$ cat src/rtl/pipe_pkg.sv
// Shared ID/EX pipeline constants: payload widths, control sub-field offsets,
// and the skid-buffer occupancy states.
package pipe_pkg;

    localparam int ID_EX_CTRL_W = 16;
    localparam int ID_EX_DATA_W = 96;

    // Bit positions of the control sub-fields inside the ID/EX control word
    localparam int CTRL_JUMP_BIT     = 0;
    localparam int CTRL_BRANCH_BIT   = 1;
    localparam int CTRL_REGWRITE_BIT = 2;
    localparam int CTRL_MEM_LSB      = 3;
    localparam int CTRL_MEM_W        = 3;
    localparam int CTRL_ALUOP_LSB    = 6;
    localparam int CTRL_ALUOP_W      = 4;
    localparam int CTRL_ALUSRC_BIT   = 10;

    typedef enum logic [1:0] {
        ST_EMPTY = 2'd0,
        ST_ONE   = 2'd1,
        ST_FULL  = 2'd2
    } skid_state_e;

endpackage

$ cat src/rtl/pipe_entry_reg.sv
// One pipeline entry: valid flag, control word and data word.
// Clear drops valid and control but keeps data to avoid needless toggling.
module pipe_entry_reg
    import pipe_pkg::*;
#(
    parameter int CTRL_W = ID_EX_CTRL_W,
    parameter int DATA_W = ID_EX_DATA_W
) (
    input  logic              clk,
    input  logic              rst,
    input  logic              load,
    input  logic              clear,
    input  logic [CTRL_W-1:0] d_ctrl,
    input  logic [DATA_W-1:0] d_data,
    output logic              q_valid,
    output logic [CTRL_W-1:0] q_ctrl,
    output logic [DATA_W-1:0] q_data
);

    // NOTE: nonblocking assignments in clocked blocks so every flop samples pre-edge values.
    always_ff @(posedge clk or posedge rst) begin
        if (rst) begin
            // NOTE: the payload is reset too, so a freshly reset stage presents all zeros.
            q_valid <= 1'b0;
            q_ctrl  <= '0;
            q_data  <= '0;
        end else if (clear) begin
            q_valid <= 1'b0;
            q_ctrl  <= '0;
        end else if (load) begin
            q_valid <= 1'b1;
            q_ctrl  <= d_ctrl;
            q_data  <= d_data;
        end
    end

endmodule

$ cat src/rtl/pipe_stage_skid.sv
// ID/EX pipeline stage with valid/ready handshake and flush. SKID=1 uses a
// 2-entry skid buffer with registered in_ready; SKID=0 a single register.
module pipe_stage_skid
    import pipe_pkg::*;
#(
    parameter int DATA_W = ID_EX_DATA_W,
    parameter int CTRL_W = ID_EX_CTRL_W,
    parameter int SKID   = 1
) (
    input  logic              clk,
    input  logic              rst,
    input  logic              in_valid,
    output logic              in_ready,
    input  logic [CTRL_W-1:0] in_ctrl,
    input  logic [DATA_W-1:0] in_data,
    input  logic              flush,
    output logic              out_valid,
    input  logic              out_ready,
    output logic [CTRL_W-1:0] out_ctrl,
    output logic [DATA_W-1:0] out_data,
    output logic [1:0]        occ
);

    logic              in_xfer;
    logic              out_xfer;
    logic              main_load;
    logic              main_clear;
    logic [CTRL_W-1:0] main_ctrl_d;
    logic [DATA_W-1:0] main_data_d;

    assign in_xfer  = in_valid && in_ready;
    assign out_xfer = out_valid && out_ready;

    pipe_entry_reg #(.CTRL_W(CTRL_W), .DATA_W(DATA_W)) u_main (
        .clk     (clk),
        .rst     (rst),
        .load    (main_load),
        .clear   (main_clear),
        .d_ctrl  (main_ctrl_d),
        .d_data  (main_data_d),
        .q_valid (out_valid),
        .q_ctrl  (out_ctrl),
        .q_data  (out_data)
    );

    if (SKID != 0) begin : g_skid
        skid_state_e       state_q, state_d;
        logic              in_ready_q;
        logic              skid_load, skid_clear, skid_valid;
        logic [CTRL_W-1:0] skid_ctrl;
        logic [DATA_W-1:0] skid_data;

        pipe_entry_reg #(.CTRL_W(CTRL_W), .DATA_W(DATA_W)) u_skid (
            .clk     (clk),
            .rst     (rst),
            .load    (skid_load),
            .clear   (skid_clear),
            .d_ctrl  (in_ctrl),
            .d_data  (in_data),
            .q_valid (skid_valid),
            .q_ctrl  (skid_ctrl),
            .q_data  (skid_data)
        );

        always_ff @(posedge clk or posedge rst) begin
            if (rst) begin
                state_q    <= ST_EMPTY;
                in_ready_q <= 1'b0;
            end else begin
                state_q    <= state_d;
                in_ready_q <= (state_d != ST_FULL);
            end
        end

        always_comb begin
            // NOTE: every output gets a default first, so no path can infer a latch.
            state_d     = state_q;
            main_load   = 1'b0;
            main_clear  = 1'b0;
            skid_load   = 1'b0;
            skid_clear  = 1'b0;
            main_ctrl_d = in_ctrl;
            main_data_d = in_data;
            if (flush) begin
                state_d    = ST_EMPTY;
                main_clear = 1'b1;
                skid_clear = 1'b1;
            end else begin
                case (state_q)
                    ST_EMPTY: begin
                        if (in_xfer) begin
                            main_load = 1'b1;
                            state_d   = ST_ONE;
                        end
                    end
                    ST_ONE: begin
                        if (in_xfer && out_xfer) begin
                            main_load = 1'b1;
                        end else if (in_xfer) begin
                            skid_load = 1'b1;
                            state_d   = ST_FULL;
                        end else if (out_xfer) begin
                            main_clear = 1'b1;
                            state_d    = ST_EMPTY;
                        end
                    end
                    ST_FULL: begin
                        // Oldest-first: the skid word advances into MAIN
                        if (out_xfer) begin
                            main_load   = 1'b1;
                            main_ctrl_d = skid_ctrl;
                            main_data_d = skid_data;
                            skid_clear  = 1'b1;
                            state_d     = ST_ONE;
                        end
                    end
                    default: begin
                        state_d    = ST_EMPTY;
                        main_clear = 1'b1;
                        skid_clear = 1'b1;
                    end
                endcase
            end
        end

        assign in_ready = in_ready_q;
        assign occ      = {out_valid & skid_valid, out_valid ^ skid_valid};
    end else begin : g_single
        assign in_ready = !out_valid || out_ready;
        assign occ      = {1'b0, out_valid};

        always_comb begin
            main_ctrl_d = in_ctrl;
            main_data_d = in_data;
            main_load   = in_xfer;
            main_clear  = flush || (out_xfer && !in_xfer);
        end
    end

endmodule

$ cat config.mk
export PLATFORM = ihp-sg13g2
export DESIGN_NAME = pipe_stage_skid
export DESIGN_NICKNAME = d
export VERILOG_FILES = /design/src/rtl/pipe_pkg.sv /design/src/rtl/pipe_entry_reg.sv /design/src/rtl/pipe_stage_skid.sv
export SDC_FILE = /design/constraint.sdc
export NUM_CORES = 1
export LEC_CHECK = 0
export BUFFER_PORTS_ARGS = -buffer_cell sg13g2_buf_2
export CAP_MARGIN = 40
export CORE_ASPECT_RATIO = 0.5
export CORE_MARGIN = 24
export CORE_UTILIZATION = 35
export CTS_CLUSTER_SIZE = 7
export DETAILED_ROUTE_END_ITERATION = 10
export HOLD_SLACK_MARGIN = 0.03
export PLACE_DENSITY_LB_ADDON = 0.15
export SLEW_MARGIN = 30
export SYNTH_ARGS = -nofsm -noshare
export SYNTH_HDL_FRONTEND = slang
export SYNTH_SLANG_ARGS = --single-unit
$ cat constraint.sdc
create_clock -name clk -period 6.6 [get_ports clk]
set_clock_uncertainty 0.15 [all_clocks]
set_input_delay 0.66 -clock clk [delete_from_list [all_inputs] [get_ports clk]]
set_output_delay 0.66 -clock clk [all_outputs]
set_load 0.1 [all_outputs]
==> results of run 1 <==
-- layout by cell type, fill, tap and decap left out --
master,n
a21o_1,2
a21oi_1,5
and2_1,3
and3_1,3
and4_1,2
buf_1,96
buf_16,49
buf_2,232
dfrbpq_1,229
inv_1,37
inv_2,1
mux2_1,305
nand2_1,18
nand2_2,1
nand2b_1,1
nand3_1,2
nand3b_1,1
nor2_1,6
nor3_1,1
nor4_1,1
o21ai_1,51
xor2_1,1
-- sequential cells by signal (all words and copies together) (netlist names) --
register,count
g_skid.state_q,2
g_skid.u_skid.q_ctrl,16
g_skid.u_skid.q_data,96
g_skid.u_skid.q_valid,1
in_ready,1
u_main.q_ctrl,16
u_main.q_data,96
u_main.q_valid,1
-- area by class of cell --
cell class / instances / area, um2
clock buffers: 49 / 2220
clock inverters: 1 / 7.26
fillers: 2946 / 29000
inverters: 37 / 201
multi-input cells: 403 / 6420
flip-flops and latches: 229 / 11200
repair buffers: 328 / 2800
-- per-stage QoR --
step / hold slack, ps / utilization
3_5_place_dp: 136 / 0.398
4_1_cts: 143 / 0.441
6_report: 136 / 0.441
3_3_place_gp: 134 / 0.398
2_1_floorplan: 129 / -
5_1_grt: 168 / 0.441
-- layer usage --
| layer | global-route usage | vias to the layer above |
|---|---|---|
| Metal3 | 0.0844 | 29 |
| Metal2 | 0.166 | 2848 |
| Metal4 | 0 | 2 |
| Metal5 | 0 | - |
| Metal1 | - | 3357 |
-- kinds of logic after synthesis --
| group | share of synthesized area |
|---|---|
| xor+xnor | 0.000775 |
| flops | 0.599 |
| mux | 0.295 |
| simple gates | 0.0181 |
| compound gates | 0.0285 |
| buf+inv | 0.0585 |
-- report_power, final --
group | switching [uW] | internal, uW
logic | 846 | 371
clock network | 464 | 1080
registers | 157 | 2480
total | 1470 | 3930
-- worst paths after layout --
check	startpoint	endpoint	slack, ps	cells after the start
worst max-delay path	out_ready	u_main.q_data[23]$_DFFE_PP0P_	3910	9
worst min-delay path	u_main.q_ctrl[0]$_DFFE_PP0P_	u_main.q_ctrl[0]$_DFFE_PP0P_	140	2
worst max register to register	u_main.q_valid$_DFFE_PP0P_	u_main.q_data[23]$_DFFE_PP0P_	4060	8
worst min register to register	u_main.q_ctrl[0]$_DFFE_PP0P_	u_main.q_ctrl[0]$_DFFE_PP0P_	140	2
max in group asynchronous	rst	u_main.q_data[78]$_DFFE_PP0P_	4510	7
min in group asynchronous	rst	u_main.q_data[15]$_DFFE_PP0P_	620	2
-- tightest hold or removal path, cell delays in order, from the launching register on --
cell and delay, ps:
dfrbpq_1 170, o21ai_1 40, o21ai_1 40
==> impl_metrics.ini, run 1 <==
[clock_network]
cts_setup_buffers = 0
clock-sinks = 229
clk_latency_ps = 260
htreeDepth = 3
path_clk_slew_ps = 20
ctsResizeCount = 0
cts_made_buffers = 42
cts_root_buffer = buf_16
ctsLongestPathBuffers = 3
cts_tree = done
ctsHoldBuffers = 0

[worst_setup_path]
cp_data_arrival_time_ps = 2680
path_buf_inv = 5
cp.required_ps = 6590
cp_max_fo = 8
crit_slowest_cell = nor4_1
crit_chain = buf_2, nand2_2, nor4_1, buf_1, buf_1, buf_1, buf_1, mux2_1, mux2_1
crit_top_cell = buf_1
critical-path-max-stage-delay_ps = 520
crit_path_start_kind = primary input
critical_path.top_delay_family = buffers and inverters
cp-end-kind = flip-flop
criticalPathCategory = primary input to flip-flop

[synthesis]
ys_warn_count = 1
yosys.cell_types.count = 23
synthTopCellsByCount = 305 x mux2_1, 229 x dfrbpq_1, 51 x o21ai_1
syn_inst = 718
ys_seq_area_frac = 0.599
ys.flop_type = dfrbpq_1
ys_ff_latch = 229
synth_area_leaders = dfrbpq_1 60%, mux2_1 30%, o21ai_1 2.5%
syn_avg_cell_area_um2 = 26.1
synth_top_cell_area_share = 0.599
synth_area_um2 = 18700
yosysTopAreaCell = dfrbpq_1
yosysMostFrequentCell = mux2_1
syn-num-nets = 835

[finish]
fin_area_um2 = 22900
drive_above_1_share = 0.270
area_delta_synth_final_pct = 22.1
antenna_cells = 0
instances_no_fill = 1047
nets = 1158

[die]
io-pin-count = 233
fp-row-count = 42
fp.dieW_um = 375
dieArea_um2 = 79400
design.core.area_um2 = 51900
n_tap_cell = 0
die_y_um = 212
start_util = 0.361

[sta]
setup_slack_ps = 3910
slew_violations = 0
setup_tns_ps = 0
setup_violations = 0
rsz0062_at_grt = false
finalHoldViolCount = 0
min_period_ps = 2690
fin_crit_sh = 0.407
drv_fanout = 0
relSlewSlack = 0.748
tightest_slew_ps = 632
max_freq_ghz = 0.372

[detailed_routing]
postRouteAntennaNets = 0
wl_metal4_um = 78
vias = 6236
metal2_length_um = 23500
drc = 0
viasPerCell = 5.96
firstDrtPassIters = 4
dr.first_iter.drc_count = 210
wirelength_um = 37300
wl_metal3_um = 13700
maxUsedRoutingLayer = Metal5
wl_per_cell_um = 35.6

[global_routing]
gr-usage-all-layers = 0.0603
grt_overflow = 0
grt_pass1_wl_um = 55000
grt_max_degree = 9
grt_pass1_vias = 7244
antenna_found_initial = 0

[placed_design]
io_buffers = 232
pre_cts_ws_ps = 3600
dp_hpwl_um = 29200
gp_congestion = 0.500
dp.cells = 997
placed_area_um2 = 20600

[status]
status = complete, no violations

[hold_path]
hp-class = flip-flop to flip-flop

[pwr]
finalPower_uw = 5400
cellLeakagePower_uw = 2.00
power-per-cell-area_nw_per_um2 = 236
ir_drop_mv = 2.91

[run]
maxCapViolations = 0
(Power assumes the default switching activity.)
==> run 2: changes to the inputs <==
--- a/config.mk
+++ b/config.mk
@@ -5,6 +5,7 @@
 export SDC_FILE = /design/constraint.sdc
 export NUM_CORES = 1
 export LEC_CHECK = 0
+export ABC_AREA = 1
 export BUFFER_PORTS_ARGS = -buffer_cell sg13g2_buf_2
 export CAP_MARGIN = 40
 export CORE_ASPECT_RATIO = 0.5
==> constraint.sdc (replaced) <==
create_clock -name clk -period 2.7 [get_ports clk]
set_clock_uncertainty 0.15 [all_clocks]
set_input_delay 0.27 -clock clk [delete_from_list [all_inputs] [get_ports clk]]
set_output_delay 0.27 -clock clk [all_outputs]
set_load 0.1 [all_outputs]
==> impl_metrics.ini, run 2 <==
[synthesis]
yosysTopAreaCell = dfrbpq_1
yosysMostFrequentCell = nand2_1
yosys.cell_types.count = 19
synth_top_cell_area_share = 0.521
ys_ff_latch = 229
synth_area_leaders = dfrbpq_1 52%, nand2_1 18%, nand2_2 12%
synth_area_um2 = 21500
synthTopCellsByCount = 528 x nand2_1, 234 x nand2_2, 229 x dfrbpq_1
syn_avg_cell_area_um2 = 15.9
syn-num-nets = 1473
ys.flop_type = dfrbpq_1
syn_inst = 1356
ys_seq_area_frac = 0.521
ys_warn_count = 1

[worst_setup_path]
cp-end-kind = flip-flop
cp.required_ps = 2700
crit_path_start_kind = flip-flop
cp_max_fo = 8
crit_path_start = g_skid.state_q[0]$_DFF_PP0_
criticalPathCategory = flip-flop to flip-flop
cp_data_arrival_time_ps = 2180
r2r_start = g_skid.state_q[0]$_DFF_PP0_

[clock_network]
clk_latency_ps = 270
clock-sinks = 229
htreeDepth = 3
cts_made_buffers = 42
cts_root_buffer = buf_16
cts_setup_buffers = 0
ctsLongestPathBuffers = 3
cts_tree = done
ctsHoldBuffers = 110
ctsResizeCount = 0
path_clk_slew_ps = 20

[detailed_routing]
firstDrtPassIters = 4
wl_metal4_um = 96
drc = 0
wl_per_cell_um = 24.9
wl_metal3_um = 16800
vias = 9365
dr.first_iter.drc_count = 309
wirelength_um = 45400
postRouteAntennaNets = 0
maxUsedRoutingLayer = Metal4
metal2_length_um = 28500
viasPerCell = 5.14

[sta]
finalHoldViolCount = 0
fin_crit_sh = 0.808
relSlewSlack = 0.688
tightest_slew_ps = 783
rsz0062_at_grt = false
setup_violations = 0
min_period_ps = 2180
max_freq_ghz = 0.458
drv_fanout = 0
slew_violations = 0
setup_tns_ps = 0

[die]
design.core.area_um2 = 59600
n_tap_cell = 0
fp.dieW_um = 399
die_y_um = 223
io-pin-count = 233
dieArea_um2 = 89100
fp-row-count = 45
start_util = 0.361

[hold_path]
hp-class = primary input to flip-flop
min_from = in_data[15]

[finish]
antenna_cells = 0
fin_util = 0.454
area_delta_synth_final_pct = 25.8
mostFrequentLayoutCell = nand2_1
fin_area_um2 = 27100
drive_above_1_share = 0.292
reg_top3 = g_skid.u_skid.q_data: 96 flops, u_main.q_data: 96 flops
final_cell_mix = 528 x nand2_1, 240 x buf_2, 234 x nand2_2
fillers = 3657
nets = 1934

[run]
maxCapViolations = 0

[global_routing]
grt_pass1_wl_um = 70600
gr-usage-all-layers = 0.0659
antenna_found_initial = 0
grt_pass1_vias = 10300
grt_overflow = 0
grt_max_degree = 9

[placed_design]
io_buffers = 232
gp_congestion = 0.491
placed_area_um2 = 23000
dp_hpwl_um = 35900

[status]
status = complete, no violations

[pwr]
ir_drop_mv = 5.51
power-per-cell-area_nw_per_um2 = 475
cellLeakagePower_uw = 2.22
-- run 2: cell count changes after synthesis, moves of 4 or more --
cell	delta
buf_8	+8
nand3_1	+31
o21ai_1	+63
mux2_1	-305
buf_2	-5
nor2b_1	+4
nand2_1	+510
inv_1	+83
buf_4	+22
buf_16	+9
nand2_2	+233
buf_1	-4
-- run 2: stage by stage --
| step | total power, uW | instances | worst slack [ps] | hold slack, ps |
|---|---|---|---|---|
| 6_report | 12900 | 1823 | 518 | 65.4 |
| 5_1_grt | 13300 | 1823 | 323 | 47.7 |
| 4_1_cts | 13000 | 1822 | 548 | 31.2 |
| 3_5_place_dp | 9050 | 1662 | 491 | 131 |
| 3_3_place_gp | 9010 | 1662 | 531 | 127 |
| 2_1_floorplan | 8430 | 1356 | 109 | 117 |
-- run 2: metal layers --
metal   vias up  GRT usage
Metal1     5210          -
Metal2     4125      0.179
Metal3       30     0.0937
Metal4        0          0
Metal5        -          0
-- run 2: cell families after synthesis --
group | Yosys count | synth area share
simple gates | 808 | 0.316
flops | 229 | 0.521
buf+inv | 202 | 0.113
compound gates | 116 | 0.0489
xor+xnor | 1 | 0.000674
-- run 2: cell type report --
cell class / instances / area [um2] / share of cell area
flip-flops and latches: 229 / 11200 / 0.414
multi-input cells: 925 / 7870 / 0.291
repair buffers: 496 / 5060 / 0.187
clock buffers: 49 / 2220 / 0.0821
inverters: 123 / 702 / 0.0259
clock inverters: 1 / 7.26 / 0.000268
-- run 2: path summary, 6_finish.rpt --
kind / end / slack (ps) / cells past startpoint
worst max-delay path: u_main.q_data[63]$_DFFE_PP0P_ / 520 / 9
worst min register to register: g_skid.u_skid.q_data[34]$_DFFE_PP0P_ / 140 / 2
min in group asynchronous: u_main.q_data[23]$_DFFE_PP0P_ / 180 / 2
max in group asynchronous: g_skid.u_skid.q_data[67]$_DFFE_PP0P_ / 1450 / 6
worst min-delay path: g_skid.u_skid.q_data[15]$_DFFE_PP0P_ / 70 / 3
worst max register to register: u_main.q_data[63]$_DFFE_PP0P_ / 520 / 9
-- run 2: power breakdown --
part	internal [uW]	switching (uW)
Combinational	727	2070
Sequential	5930	341
Clock	2640	1160
Total	9290	3570
-- run 2: worst max-delay path: stages (launching register included) --
cell      delay, ps
dfrbpq_1        240
inv_8            50
a21oi_1         100
nor2_1           60
nor2_1          590
buf_2           300
buf_1           220
buf_1           210
nand2_1         100
nand2_2          40
==> run 3: changes to the inputs <==
==> constraint.sdc (replaced) <==
create_clock -name clk -period 1.91 [get_ports clk]
set_clock_uncertainty 0.15 [all_clocks]
set_input_delay 0.191 -clock clk [delete_from_list [all_inputs] [get_ports clk]]
set_output_delay 0.191 -clock clk [all_outputs]
set_load 0.1 [all_outputs]
==> impl_metrics.ini, run 3 (same netlist as run 2, synthesis figures left out) <==
[worst_setup_path]
criticalPathCategory = primary input to flip-flop
cp_data_arrival_time_ps = 1740
cp_max_fo = 8
cp.required_ps = 1910
cp-end-kind = flip-flop
crit_path_start_kind = primary input

[die]
design.core.area_um2 = 59600
start_util = 0.361
dieArea_um2 = 89100
io-pin-count = 233
die_y_um = 223
fp.dieW_um = 399
n_tap_cell = 0
fp-row-count = 45

[placed_design]
placed_area_um2 = 23300
gp_congestion = 0.486
pre_cts_ws_ps = 151
dp_hpwl_um = 37000
io_buffers = 232

[finish]
nets = 1960
drive_above_1_share = 0.296
reg_top3 = g_skid.u_skid.q_data: 96 flops, u_main.q_data: 96 flops
area_delta_synth_final_pct = 27.2
mostFrequentLayoutCell = nand2_1
fin_util = 0.459
antenna_cells = 0
final_cell_mix = 528 x nand2_1, 248 x buf_2, 234 x nand2_2
fin_area_um2 = 27400

[detailed_routing]
wl_per_cell_um = 25.3
dr.first_iter.drc_count = 349
postRouteAntennaNets = 0
viasPerCell = 5.20
firstDrtPassIters = 4
vias = 9607
drc = 0
wirelength_um = 46700

[clock_network]
clock-sinks = 229
cts_made_buffers = 42
clk_latency_ps = 270
path_clk_slew_ps = 20
ctsLongestPathBuffers = 3
htreeDepth = 3
cts_setup_buffers = 0
cts_root_buffer = buf_16
cts_tree = done

[pwr]
cellLeakagePower_uw = 2.22
power-per-cell-area_nw_per_um2 = 665
ir_drop_mv = 12.1

[sta]
setup_tns_ps = 0
min_period_ps = 1740
rsz0062_at_grt = false
tightest_slew_ps = 398
max_freq_ghz = 0.576
relSlewSlack = 0.841
setup_slack_ps = 174
slew_violations = 0
setup_violations = 0
fin_crit_sh = 0.909
finalHoldViolCount = 0
drv_fanout = 0

[global_routing]
antenna_found_initial = 0
metal2_usage = 0.184
grt_pass1_wl_um = 72800
top_usage_layer = Metal2
grt_use_metal4 = 0
metal3_usage = 0.0981
grt_max_degree = 9
gr-usage-all-layers = 0.0684
grt_pass1_vias = 10300
grt_overflow = 0

[hold_path]
hp-class = primary input to async pin

[status]
status = complete, no violations

[run]
maxCapViolations = 0
-- run 3: cell count changes in the layout (fill, tap and decap cells not counted), sizes merged --
cell,change
buf,+22
dlygate4sd3,+4
-- run 3: worst paths after layout --
check	startpoint	end	slack [ps]	cells past startpoint
max in group asynchronous	rst	u_main.q_ctrl[6]$_DFFE_PP0P_	950	5
worst max register to register	u_main.q_valid$_DFFE_PP0P_	u_main.q_data[34]$_DFFE_PP0P_	270	10
worst max-delay path	out_ready	u_main.q_data[37]$_DFFE_PP0P_	170	10
worst min register to register	g_skid.u_skid.q_data[74]$_DFFE_PP0P_	g_skid.u_skid.q_data[74]$_DFFE_PP0P_	140	2
worst min-delay path	rst	g_skid.u_skid.q_data[51]$_DFFE_PP0P_	140	3
min in group clk	g_skid.u_skid.q_data[74]$_DFFE_PP0P_	g_skid.u_skid.q_data[74]$_DFFE_PP0P_	140	2
-- run 3: area by class of cell --
class / instances / area [um2]
clock inverter: 1 / 7.26
clock buffer: 49 / 2220
sequential: 229 / 11200
multi-input combinational: 925 / 7870
timing repair buffer: 522 / 5360
fill: 3562 / 32200
inverter: 123 / 706
-- run 3: through the flow --
stage / total power [uW] / hold slack [ps] / cells
5_1_grt: 18900 / 120 / 1849
2_1_floorplan: 11900 / 117 / 1356
6_report: 18200 / 136 / 1849
3_5_place_dp: 12800 / 131 / 1684
3_3_place_gp: 12700 / 129 / 1684
4_1_cts: 18400 / 112 / 1849
-- run 3: repair_timing --
action | CTS | global route
hold buffers | 115 | 0
endpoints found under the hold margin | 227 | 0
endpoints found under the setup margin | 0 | 5
resized for setup | 0 | 2
-- run 3: per-layer routing --
metal / vias to the layer above / wire length, um
Metal1: 5269 / -
Metal2: 4253 / 28600
Metal3: 85 / 17500
Metal4: 0 / 665
Metal5: - / 0
-- run 3: power breakdown --
part	internal (uW)	switching (uW)	total, uW
Clock	3730	1640	5370
Sequential	8380	469	8850
Combinational	1050	2950	4000
Total	13200	5060	18200
-- run 3: worst max-delay path, cell delays in order --
cell and delay, ps:
dlygate4sd3_1 360, buf_2 90, a21oi_1 120, nor2_1 70, nor2_2 160, buf_1 200, buf_1 200, buf_1 200
nand2_1 90, nand2_1 50
